## src/rtl/mmio_ctrl.sv

```systemverilog
// mmio_ctrl: splits core data accesses between the data cache and a small
// I/O register file (UART TX FIFO, UART RX holding register, cycle and
// retired-instruction counters). I/O read data is registered so it lines up
// with the one-cycle synchronous read latency of the data cache.
module mmio_ctrl #(
    parameter int          TX_DEPTH  = 4,     // power of 2, >= 2
    parameter logic [3:0]  IO_REGION = 4'h8   // cpu_addr[31:28] of I/O space
) (
    input  logic        clk,
    input  logic        reset,
    // core data port
    input  logic [31:0] cpu_addr,
    input  logic [3:0]  cpu_we,
    input  logic        cpu_re,
    input  logic [31:0] cpu_din,
    output logic [31:0] cpu_dout,
    input  logic        stall,
    input  logic        inst_retire,
    // data cache
    output logic [31:0] mem_addr,
    output logic [3:0]  mem_we,
    output logic        mem_re,
    output logic [31:0] mem_din,
    input  logic [31:0] mem_dout,
    // UART transmitter
    output logic [7:0]  tx_data,
    output logic        tx_valid,
    input  logic        tx_ready,
    // UART receiver
    input  logic [7:0]  rx_data,
    input  logic        rx_valid,
    output logic        rx_ready
);

    localparam int PW = (TX_DEPTH > 1) ? $clog2(TX_DEPTH) : 1;
    localparam int CW = PW + 1;
    localparam logic [CW-1:0] FULL_CNT = CW'(TX_DEPTH);

    // register offsets within the I/O region
    localparam logic [7:0] OFF_STATUS = 8'h00;
    localparam logic [7:0] OFF_RXDATA = 8'h04;
    localparam logic [7:0] OFF_TXDATA = 8'h08;
    localparam logic [7:0] OFF_CYCLE  = 8'h10;
    localparam logic [7:0] OFF_INST   = 8'h14;
    localparam logic [7:0] OFF_CNTCLR = 8'h18;

    // ------------------------------------------------------------------
    // State
    // ------------------------------------------------------------------
    logic          sel_q,     sel_d;
    logic [31:0]   rdata_q,   rdata_d;
    logic [CW-1:0] cnt_q,     cnt_d;
    logic [PW-1:0] rptr_q,    rptr_d;
    logic [PW-1:0] wptr_q,    wptr_d;
    logic          tx_ovf_q,  tx_ovf_d;
    logic          rx_full_q, rx_full_d;
    logic [7:0]    rx_byte_q, rx_byte_d;
    logic [31:0]   cyc_q,     cyc_d;
    logic [31:0]   inst_q,    inst_d;
    logic [7:0]    tx_mem_q [TX_DEPTH];

    // ------------------------------------------------------------------
    // Decode
    // ------------------------------------------------------------------
    logic       io;
    logic [7:0] off;
    logic       io_wr, io_rd;
    logic       tx_full;
    logic       push, push_ok, pop;
    logic       rx_take, rx_clr, cnt_clr;
    logic [31:0] rd_val;

    assign io      = (cpu_addr[31:28] == IO_REGION);
    assign off     = cpu_addr[7:0];
    assign io_wr   = (|cpu_we) & io & ~stall;
    assign io_rd   = cpu_re & io & ~stall;

    assign tx_full = (cnt_q == FULL_CNT);
    assign push    = io_wr & (off == OFF_TXDATA);
    // full is judged on pre-edge state, so a same-cycle pop never makes room
    assign push_ok = push & ~tx_full;
    assign pop     = tx_valid & tx_ready;

    assign rx_take = rx_valid & rx_ready;
    assign rx_clr  = io_rd & (off == OFF_RXDATA);
    assign cnt_clr = io_wr & (off == OFF_CNTCLR);

    // ------------------------------------------------------------------
    // Pass-through and external outputs
    // ------------------------------------------------------------------
    assign mem_addr = cpu_addr;
    assign mem_din  = cpu_din;
    assign mem_we   = io ? 4'b0000 : cpu_we;
    assign mem_re   = cpu_re & ~io;

    assign tx_valid = (cnt_q != '0);
    assign tx_data  = tx_mem_q[rptr_q];
    assign rx_ready = ~rx_full_q;
    assign cpu_dout = sel_q ? rdata_q : mem_dout;

    // I/O read mux on pre-edge register values
    always_comb begin
        rd_val = 32'h0;
        unique case (off)
            OFF_STATUS: rd_val = {29'b0, tx_ovf_q, rx_full_q, ~tx_full};
            OFF_RXDATA: rd_val = {24'b0, rx_byte_q};
            OFF_CYCLE:  rd_val = cyc_q;
            OFF_INST:   rd_val = inst_q;
            default:    rd_val = 32'h0;
        endcase
    end

    // Next-state for read path, TX FIFO control, RX holding reg, counters
    always_comb begin
        sel_d     = sel_q;
        rdata_d   = rdata_q;
        cnt_d     = cnt_q;
        rptr_d    = rptr_q;
        wptr_d    = wptr_q;
        tx_ovf_d  = tx_ovf_q;
        rx_full_d = rx_full_q;
        rx_byte_d = rx_byte_q;
        cyc_d     = cyc_q + 32'd1;
        inst_d    = inst_q + {31'b0, inst_retire & ~stall};

        // read path only advances on unstalled loads
        if (cpu_re && !stall) begin
            sel_d   = io;
            rdata_d = rd_val;
        end

        // TX FIFO pointers and occupancy
        if (push_ok) wptr_d = wptr_q + PW'(1);
        if (pop)     rptr_d = rptr_q + PW'(1);
        if (push_ok && !pop)      cnt_d = cnt_q + CW'(1);
        else if (!push_ok && pop) cnt_d = cnt_q - CW'(1);

        // overflow is sticky until software writes the status register
        if (push && tx_full)                     tx_ovf_d = 1'b1;
        else if (io_wr && (off == OFF_STATUS))   tx_ovf_d = 1'b0;

        // a take can only happen while empty, a clear only matters while full
        if (rx_take) begin
            rx_full_d = 1'b1;
            rx_byte_d = rx_data;
        end else if (rx_clr) begin
            rx_full_d = 1'b0;
        end

        if (cnt_clr) begin
            cyc_d  = 32'h0;
            inst_d = 32'h0;
        end
    end

    // State registers with asynchronous reset
    always_ff @(posedge clk or posedge reset) begin
        if (reset) begin
            sel_q     <= 1'b0;
            rdata_q   <= 32'h0;
            cnt_q     <= '0;
            rptr_q    <= '0;
            wptr_q    <= '0;
            tx_ovf_q  <= 1'b0;
            rx_full_q <= 1'b0;
            rx_byte_q <= 8'h0;
            cyc_q     <= 32'h0;
            inst_q    <= 32'h0;
        end else begin
            sel_q     <= sel_d;
            rdata_q   <= rdata_d;
            cnt_q     <= cnt_d;
            rptr_q    <= rptr_d;
            wptr_q    <= wptr_d;
            tx_ovf_q  <= tx_ovf_d;
            rx_full_q <= rx_full_d;
            rx_byte_q <= rx_byte_d;
            cyc_q     <= cyc_d;
            inst_q    <= inst_d;
        end
    end

    // FIFO storage; contents are don't-care until counted in, so no reset
    always_ff @(posedge clk) begin
        if (push_ok) tx_mem_q[wptr_q] <= cpu_din[7:0];
    end

endmodule
```

## config.mk

```make
export PLATFORM = ihp-sg13g2
export DESIGN_NAME = mmio_ctrl
export DESIGN_NICKNAME = d
export VERILOG_FILES = /design/src/rtl/mmio_ctrl.sv
export SDC_FILE = /design/constraint.sdc
export NUM_CORES = 1
export LEC_CHECK = 0
export BUFFER_PORTS_ARGS = -buffer_cell sg13g2_buf_2
export CAP_MARGIN = 20
export CORE_ASPECT_RATIO = 0.5
export CORE_UTILIZATION = 40
export CTS_CLUSTER_DIAMETER = 30
export DETAILED_ROUTE_END_ITERATION = 10
export HOLD_SLACK_MARGIN = 0.05
export PLACE_DENSITY_LB_ADDON = 0.2
export SLEW_MARGIN = 20
export SYNTH_ARGS = -nofsm -noshare
export SYNTH_HDL_FRONTEND = slang
export SYNTH_SLANG_ARGS = --single-unit
```

## constraint.sdc

```tcl
create_clock -name clk -period 3.4 [get_ports clk]
set_clock_uncertainty 0.2 [all_clocks]
set_input_delay 0.34 -clock clk [delete_from_list [all_inputs] [get_ports clk]]
set_output_delay 0.34 -clock clk [all_outputs]
set_load 0.02 [all_outputs]
```

==> impl_results.md, run 1 <==
* CP max FO at 8
* Worst EP arrival at roughly 2.2 ns
* Setup WS post-layout at 1.251 ns
* # setup viols final at 0
* Initial antenna violation count at 0
* Simple-gate area share of the yosys netlist at 17.09%
* CTS Buf Count at 49
* Site Rows at 34
* Metal3 usage at around 12%
* Avg Cell Area, Syn at between 15 and 20 sq um
* Largest family of logic cells by synthesized area: simple AND/OR/NAND/NOR gates
* Port-buffer cells at between 100 and 150
* Failing checks: max-fanout violations
* Core area at about 0.034 sq mm
* Metal4 Wirelength at about 480 um
* Crit path launch type: primary input
* Peak supply drop at 0.005766 V
* DR DRC count at 0
* Tap cells at 0
* Post-DP HPWL at approximately 21000 um
* Setup TNS at 0 ns
* Final WL at around 28000 um
* CP delay by family, top: simple AND/OR/NAND/NOR gates
* First-pass GRT wire length at 43660 um
* Post-DRT Antenna Nets at 0
* Unrepaired setup endpoints after global routing: false
* Setup bufs post-CTS at 0
* Number of global-route vias before repair at ~6400
* Via count at between 5000 and 6000
* CP Depth at 7
* Critical path class: primary input to register
* Die ar. at around 0.05 sq mm
* I/O pin cnt at between 200 and 250
* Slew headroom at around 69%
* Crit path largest cell delay at 0.43 ns
* Status: finished with violations
* Largest net degree at the start of global routing at 17
* Tmin final at roughly 2.1 ns
* Max Freq at between 400 and 500 MHz
* Fin. Hold Viols at 0
* Yosys warns at 1
* Max-slew violations at 0
* Worst Path Required at roughly 3.4 ns
* Gpl congestion at around 0.45
* Leak at about 1.2 uW
* Post-synthesis compound-gate area fraction at under 10%
* Crit-path slowest cell: nand4_1
* CTS tree: built
* WP buf/inv at 2
* WL/cell at approximately 28 um
* Least-Margin Pin Slew at approximately 0.77 ns
* Place WS at 1.050 ns
* Fin nets at around 1100
* Drt via density at around 6.0
* Layout cell share with drive strength beyond 1 at between 10% and 20%
* GR Metal4 Demand/Resource at 0.08424%
* DRT iter0 DRCs at between 200 and 250
* Root buffer cell: buf_8
* Metal3 WL at between 10000 and 15000 um
* Mux contribution to synthesized area at 12.72%
* Cells after Synth at approximately 800
* Seq/Total Area, Yosys at about 50%
* Hold slack final at around 0.076 ns
* Die Span X at 301.8 um
* Crit end category: register
* Worst-path clk slew at roughly 0.020 ns
* Total gr overflow at 0
* Power density cells at approximately 280 mW/mm^2
* Number of synthesized register bits at ~150
* Max-fanout violation count at 1
* Post-synthesis xor/xnor area fraction at roughly 6.2%
* Clk sink count at 146
* Hold Crit Class: register to register
* All-Layer GR Usage at 7.183%
* Reg2reg path depth at 5
* Drt first pass iters at 4
* Longest Clk Path Bufs at 3
* Layer with the highest usage: Metal2
* H-tree depth at 5
* # diodes at 0
* Fill cell count at ~1900
* Initial Utilization at approximately two fifths
* Worst Hold Depth at 1
* Global-route Metal2 utilization at about 18%
* WL Metal2 at about 15000 um
* Die Y at between 150 and 200 um
* Synthesized cell area at ~0.014 sq mm
* Clock Latency Late Sink at 0.36 ns
* Critical path, cell by cell: dlygate4sd3_1, buf_2, nand2b_1, nor3_2, nand4_1, nor4_1, mux2_1
* Synth cell types at 31
* Synthesis-to-finish area growth at 19.48%
* Max-cap violations at 0
* Tcrit/Tclk final at a little over three fifths
## report_power, final
part,switching [uW],internal [uW]
clock network,614,1410
logic,137,138
registers,71.6,2430
total,822,3980
## path summary, 6_finish.rpt
check                                 startpoint                  endpoint  slack, ns
setup / recovery                     inst_retire      inst_q[31]$_DFF_PP0_       1.25
hold / removal             rptr_q[1]$_DFFE_PP0P_     rptr_q[1]$_DFFE_PP0P_       0.08
setup reg to reg             inst_q[0]$_DFF_PP0_      inst_q[31]$_DFF_PP0_       1.42
hold reg to reg            rptr_q[1]$_DFFE_PP0P_     rptr_q[1]$_DFFE_PP0P_       0.08
max in group asynchronous                  reset       cyc_q[24]$_DFF_PP0_       1.98
min in group asynchronous                  reset  rx_byte_q[1]$_DFFE_PP0P_       0.16
## registers in the layout, indices dropped and copies added (netlist names)
name       cells
tx_mem_q      32
wptr_q         2
tx_ovf_q       1
rx_full_q      1
inst_q        32
cyc_q         32
rptr_q         2
rdata_q       32
sel_q          1
rx_byte_q      8
cnt_q          3
## stage by stage
| stage | utilization [%] | instance area (sq um) | total power (uW) | std cells |
|---|---|---|---|---|
| 2_1_floorplan | - | 14460 | 2712 | 828 |
| 3_3_place_gp | 44.17 | 15120 | 2783 | 895 |
| 3_5_place_dp | 44.17 | 15120 | 2787 | 895 |
| 4_1_cts | 49.69 | 17010 | 4831 | 977 |
| 5_1_grt | 49.69 | 17010 | 4965 | 977 |
| 6_report | 49.69 | 17010 | 4802 | 977 |
## worst reg2reg max path: cells and delay by family (launching register included)
family / cells / stage delay [ns]
muxes: 1 / 0.20
DFF: 1 / 0.23
and+or+nand+nor: 4 / 1.22
## logic make-up after synthesis
logic type	after synthesis
AOI/OAI and AO/OA	85
xor gates and xnor gates	61
buffers and inverters	142
DFF	146
muxes	91
other	1
and+or+nand+nor	271
## cells in the final DEF, fill, tap and decap left out, types with 15 or more instances in the layout
cell,count
tiehi,32
o21ai_1,40
xnor2_1,23
nor2_1,75
mux2_1,83
buf_8,33
nand4_1,23
buf_1,58
a22oi_1,33
and2_1,15
dlygate4sd3_1,19
xor2_1,38
nand2_1,66
buf_2,137
buf_16,16
inv_1,28
nor3_1,15
nand3_1,29
dfrbpq_1,146
## metal layers
metal	part of all wire, %	vias to the layer above
Metal1	-	3132
Metal2	56	2660
Metal3	42	81
Metal4	1.7	2
Metal5	0.018	-
## synthesized netlist by cell type, drive strengths merged
library cell / n / area, sq um
or3: 1 / 12.70
nand3b: 4 / 50.80
mux2: 83 / 1506
a21o: 6 / 76.20
tiehi: 1 / 7.258
and2: 15 / 136.1
nand2: 66 / 479.0
xor2: 38 / 551.6
mux4: 8 / 304.8
buf: 128 / 1005
xnor2: 23 / 333.8
a21oi: 3 / 27.22
nor4: 9 / 141.5
and3: 6 / 76.20
a22oi: 33 / 358.0
nand3: 29 / 263.1
nand2b: 5 / 45.36
nor2b: 7 / 63.50
a221oi: 3 / 43.55
nor2: 75 / 544.3
nor3: 16 / 152.4
dfrbpq: 146 / 7152
nand4: 23 / 250.4
or4: 2 / 29.03
inv: 14 / 76.20
and4: 13 / 188.7
o21ai: 40 / 362.9
## final cells by class
type | instances | area [sq um] | share of cell area, %
inverter | 14 | 76.20 | 0.4479
clock buffer | 49 | 1504 | 8.841
sequential | 146 | 7152 | 42.04
multi-input combinational | 508 | 5998 | 35.26
tie | 32 | 232.2 | 1.365
clock inverter | 14 | 76.20 | 0.4479
timing repair buffer | 214 | 1974 | 11.60
## timing repair
action / CTS / global route
hold buffers: 19 / 0
endpoints found under the hold margin: 45 / 0
resized for setup: 0 / 0
Power figures use the tool's default switching activity.
==> run 2: changes to the inputs <==
clock period = 2 ns   (was 3.4 ns; I/O delays follow)
==> impl_results.md, run 2 (synthesized netlist as in run 1, its figures left out) <==
* Status: finished with violations
* Failing checks: max-fanout violations
* Crit end category: register
* Total gr overflow at 0
* Fin nets at 1126
* Drt via density at 5.981
* DR DRC count at 0
* Setup WS post-layout at approximately 0.068 ns
* Max-cap violations at 0
* Hold Crit Class: register to register
* # setup viols final at 0
* Place WS at between 0.2 and 0.25 ns
* Number of global-route vias before repair at about 6500
* Die Span X at ~300 um
* Core area at between 0.03 and 0.04 sq mm
* Total power at between 8000 and 9000 uW
* Peak supply drop at around 0.0066 V
* Initial antenna violation count at 0
* Hold slack final at around 0.081 ns
* Tap cells at 0
* Clk sink count at ~150
* H-tree depth at 5
* Slew headroom at 84.72%
* Area of the multi-input gates at around 0.0060 sq mm
* Final WL at 28300 um
* Post-DP HPWL at about 21000 um
* WL/cell at roughly 28 um
* Die Y at 168.4 um
* Longest Clk Path Bufs at 3
* Drt first pass iters at 4
* Root buffer cell: buf_8
* All-Layer GR Usage at under 10%
* Commonest non-fill, non-tap cell in the layout: buf_2
* Synthesis-to-finish area growth at 23.90%
* Setup TNS at 0 ns
* Via count at approximately 6000
* CP max FO at 4
* Initial Utilization at 41.59%
* Tmin final at between 1.5 and 2 ns
* Layout cell share with drive strength beyond 1 at just over 20%
* Fin. Hold Viols at 0
* Worst Path Required at just over 2 ns
* Fill cell count at approximately 1900
* Site Rows at 34
* Critical path class: primary input to register
* Leak at between 1 and 1.5 uW
* Max-fanout violation count at 1
* Clock Latency Late Sink at roughly 0.37 ns
* Crit path launch type: primary input
* Max Freq at roughly 520 MHz
* CTS Buf Count at 49
* DRT iter0 DRCs at between 200 and 250
* Least-Margin Pin Slew at between 0.3 and 0.4 ns
* CTS tree: built
* Max-slew violations at 0
* I/O pin cnt at 226
* # diodes at 0
* Placed Cells at 923
* Die ar. at ~0.051 sq mm
* Power density cells at around 460 mW/mm^2
* Tcrit/Tclk final at 96.58%
* Gpl congestion at between 0.4 and 0.5
* Largest net degree at the start of global routing at 17
* Worst EP arrival at between 1.5 and 2 ns
* Worst-path clk slew at approximately 0.02 ns
* First-pass GRT wire length at 44250 um
* Unrepaired setup endpoints after global routing: false
* Highest-count cells in the layout ignoring fill and taps: 147 x buf_2, 146 x dfrbpq_1, 83 x mux2_1, 74 x nor2_1, 70 x buf_1
* Port-buffer cells at between 100 and 150
* Storage element area at just over 0.007 sq mm
* Post-DRT Antenna Nets at 0
* Final cell count without fillers at just over 1000
[run 2: changes by cell type in the layout (fill, tap and decap cells not counted), sizes merged]
cell         delta
dlygate4sd3    +18
buf            +28
[run 2: final cells by class]
cell class / instances / area share [%]
sequential: 146 / 40.54
clock buffer: 49 / 8.525
multi-input combinational: 508 / 34.08
inverter: 14 / 0.4422
tie: 32 / 1.316
timing repair buffer: 260 / 14.66
clock inverter: 14 / 0.4319
[run 2: critical path, cell delays in order]
cell	delay, ns
dlygate4sd3_1	0.37
buf_2	0.08
nor2_1	0.14
dlygate4sd3_1	0.42
nand3_1	0.14
o21ai_1	0.11
dlygate4sd3_1	0.39
nand3b_1	0.08
o21ai_1	0.05
[run 2: worst paths after layout]
| check | from | cells past startpoint | slack, ns | endpoint |
|---|---|---|---|---|
| worst max-delay path | cpu_addr[30] | 9 | 0.07 | cnt_q[0]$_DFFE_PP0P_ |
| worst min-delay path | rptr_q[1]$_DFFE_PP0P_ | 1 | 0.08 | rptr_q[1]$_DFFE_PP0P_ |
| worst max register to register | inst_q[0]$_DFF_PP0_ | 7 | 0.37 | inst_q[24]$_DFF_PP0_ |
| worst min register to register | rptr_q[1]$_DFFE_PP0P_ | 1 | 0.08 | rptr_q[1]$_DFFE_PP0P_ |
| max in group asynchronous | reset | 6 | 0.68 | rdata_q[21]$_DFFE_PP0P_ |
| min in group asynchronous | reset | 3 | 0.29 | inst_q[10]$_DFF_PP0_ |
[run 2: repair_timing]
item	CTS	global route
gates resized for setup	0	3
setup buffers	0	0
endpoints found under the setup margin	0	4
hold buffers	37	0
hold endpoints to repair	57	0
[run 2: report_power, final]
group          internal [uW]  switching [uW]
logic                    261             244
clock network           2390            1040
registers               4140             121
[run 2: per-layer routing]
layer   vias to the layer above  routed length (um)  track usage, %
Metal1                     3223                   -               -
Metal2                     2803               15540           17.50
Metal3                       93               12360           12.16
Metal4                        0                 398         0.07582
Metal5                        -                   0               0
[run 2: through the flow]
stage	util [%]	area (sq um)
final	51.53	17640
after global routing	51.53	17640
after CTS	51.49	17630
after detailed placement	45.11	15440
after global placement	45.09	15440
after floorplan	-	14470
==> run 3: changes to the inputs <==
CORE_MARGIN = 25   (was not set)
clock period = 1.7 ns   (was 2 ns; I/O delays follow)
==> impl_results.md, run 3 (synthesized netlist as in run 1, its figures left out) <==
* Least-Margin Pin Slew at around 0.30 ns
* Max-cap violations at 0
* Gpl congestion at approximately 0.50
* Fill cell count at 1876
* Site Rows at 34
* Crit path launch type: primary input
* Critical path class: primary input to register
* Clk sink count at around 150
* Setup TNS at 0 ns
* # diodes at 0
* All-Layer GR Usage at 6.729%
* Peak supply drop at around 0.011 V
* Max-slew violations at 0
* Highest-count cells in the layout ignoring fill and taps: 146 x buf_2, 145 x dfrbpq_1, 83 x mux2_1, 83 x buf_1, 75 x nor2_1
* Initial Utilization at 41.66%
* Synthesis-to-finish area growth at 25.73%
* # setup viols final at 0
* Reg2reg start: cnt_q[0]$_DFFE_PP0P_
* Initial antenna violation count at 0
* DR DRC count at 0
* Setup bufs post-CTS at 0
* Hold Crit Class: primary input to register
* Via count at just over 6000
* Post-DRT Antenna Nets at 0
* Max Freq at about 600 MHz
* Unrepaired setup endpoints after global routing: false
* Port-buffer cells at approximately 140
* Setup WS post-layout at just over 0.03 ns
* Root buffer cell: buf_8
* Tap cells at 0
* Worst-path clk slew at approximately 0.02 ns
* Final WL at about 30000 um
* Leak at 1.147 uW
* Worst Path Required at 1.74 ns
* Post-DP HPWL at around 23000 um
* Crit path from: cpu_addr[6]
* CTS Buf Count at 49
* Longest Clk Path Bufs at 3
* DRT iter0 DRCs at between 300 and 400
* Tmin final at roughly 1.7 ns
* Slew headroom at between 80 and 90%
* Clock Latency Late Sink at approximately 0.37 ns
* Total gr overflow at 0
* First-pass GRT wire length at 46200 um
* CTS tree: built
* Tcrit/Tclk final at 98.21%
* Largest net degree at the start of global routing at 17
* Worst R2R Setup Slack at around 0.13 ns
* Core area at between 0.03 and 0.04 sq mm
* Power density cells at between 500 and 600 mW/mm^2
* Crit end category: register
* Drt via density at 5.912
* Number of global-route vias before repair at 6626
* Die ar. at roughly 0.058 sq mm
* Die Y at 183.4 um
* WL/cell at approximately 29 um
* Die Span X at between 300 and 400 um
* Fin. Hold Viols at 0
* Worst EP arrival at roughly 1.7 ns
* Fin nets at 1148
* Worst Hold Launch: cpu_addr[5]
* Status: finished with violations
* Commonest non-fill, non-tap cell in the layout: buf_2
* Layout cell share with drive strength beyond 1 at between 20% and 30%
* H-tree depth at 5
* Max-fanout violation count at 1
* Placed Cells at roughly 940
* Final cell count without fillers at 1045
* Place WS at between 0.02 and 0.03 ns
* Failing checks: max-fanout violations
* CP max FO at 5
* Drt first pass iters at 4
* I/O pin cnt at ~230
-- run 3: cell types whose count changed in the layout (fill, tap and decap cells not counted), sizes merged --
| cell | delta |
|---|---|
| dlygate4sd3 | +3 |
| buf | +19 |
-- run 3: layer usage --
metal / track usage (%) / wire length (um) / vias up / share of wire, %
Metal2: 16.50 / 16500 / 2813 / 55
Metal5: 0 / 0 / - / 0
Metal3: 10.70 / 12820 / 92 / 43
Metal4: 0.4064 / 685 / 0 / 2.3
Metal1: - / - / 3273 / -
-- run 3: stage by stage --
step                hold WS [ns]  total power, uW  cell area (sq um)  utilization, %
floorplan                0.06227             5413              14470               -
global placement         0.07058             5604              15660           45.82
detailed placement       0.07159             5617              15660           45.82
CTS                      0.05227             9740              17890           52.35
global route             0.08112             9988              17900           52.38
finish                   0.06729             9692              17900           52.38
-- run 3: path summary, 6_finish.rpt --
kind	cells past startpoint	endpoint
min in group asynchronous	3	rx_byte_q[7]$_DFFE_PP0P_
worst min register to register	1	rptr_q[1]$_DFFE_PP0P_
worst min-delay path	6	rdata_q[3]$_DFFE_PP0P_
worst max-delay path	8	rx_full_q$_DFFE_PP0P_
max in group asynchronous	5	inst_q[21]$_DFF_PP0_
worst max register to register	6	rdata_q[0]$_DFFE_PP0P_
-- run 3: layout make-up --
type / count / area, sq um / share of cell area, %
inverter: 14 / 78.02 / 0.4358
multi-input combinational: 508 / 6007 / 33.56
clock inverter: 14 / 76.20 / 0.4257
clock buffer: 49 / 1504 / 8.402
sequential: 146 / 7154 / 39.96
timing repair buffer: 282 / 2850 / 15.92
tie: 32 / 232.2 / 1.297
-- run 3: critical path: stages --
cell and delay, ns:
buf_2 0.07, nor4_2 0.16, dlygate4sd3_1 0.41, and3_1 0.16, nand2_1 0.10, or3_1 0.15, a21o_1 0.11, dlygate4sd3_1 0.38
-- run 3: report_power, final --
| group | internal [uW] | switching (uW) |
|---|---|---|
| clock network | 2810 | 1250 |
| logic | 321 | 309 |
| registers | 4870 | 127 |
| total | 8000 | 1690 |
-- run 3: what timing repair did --
action                                  in CTS  in global routing
hold buffers                                40                  0
endpoints found under the setup margin       0                 29
gates resized for setup                      0                  4
hold endpoints to repair                    59                  0
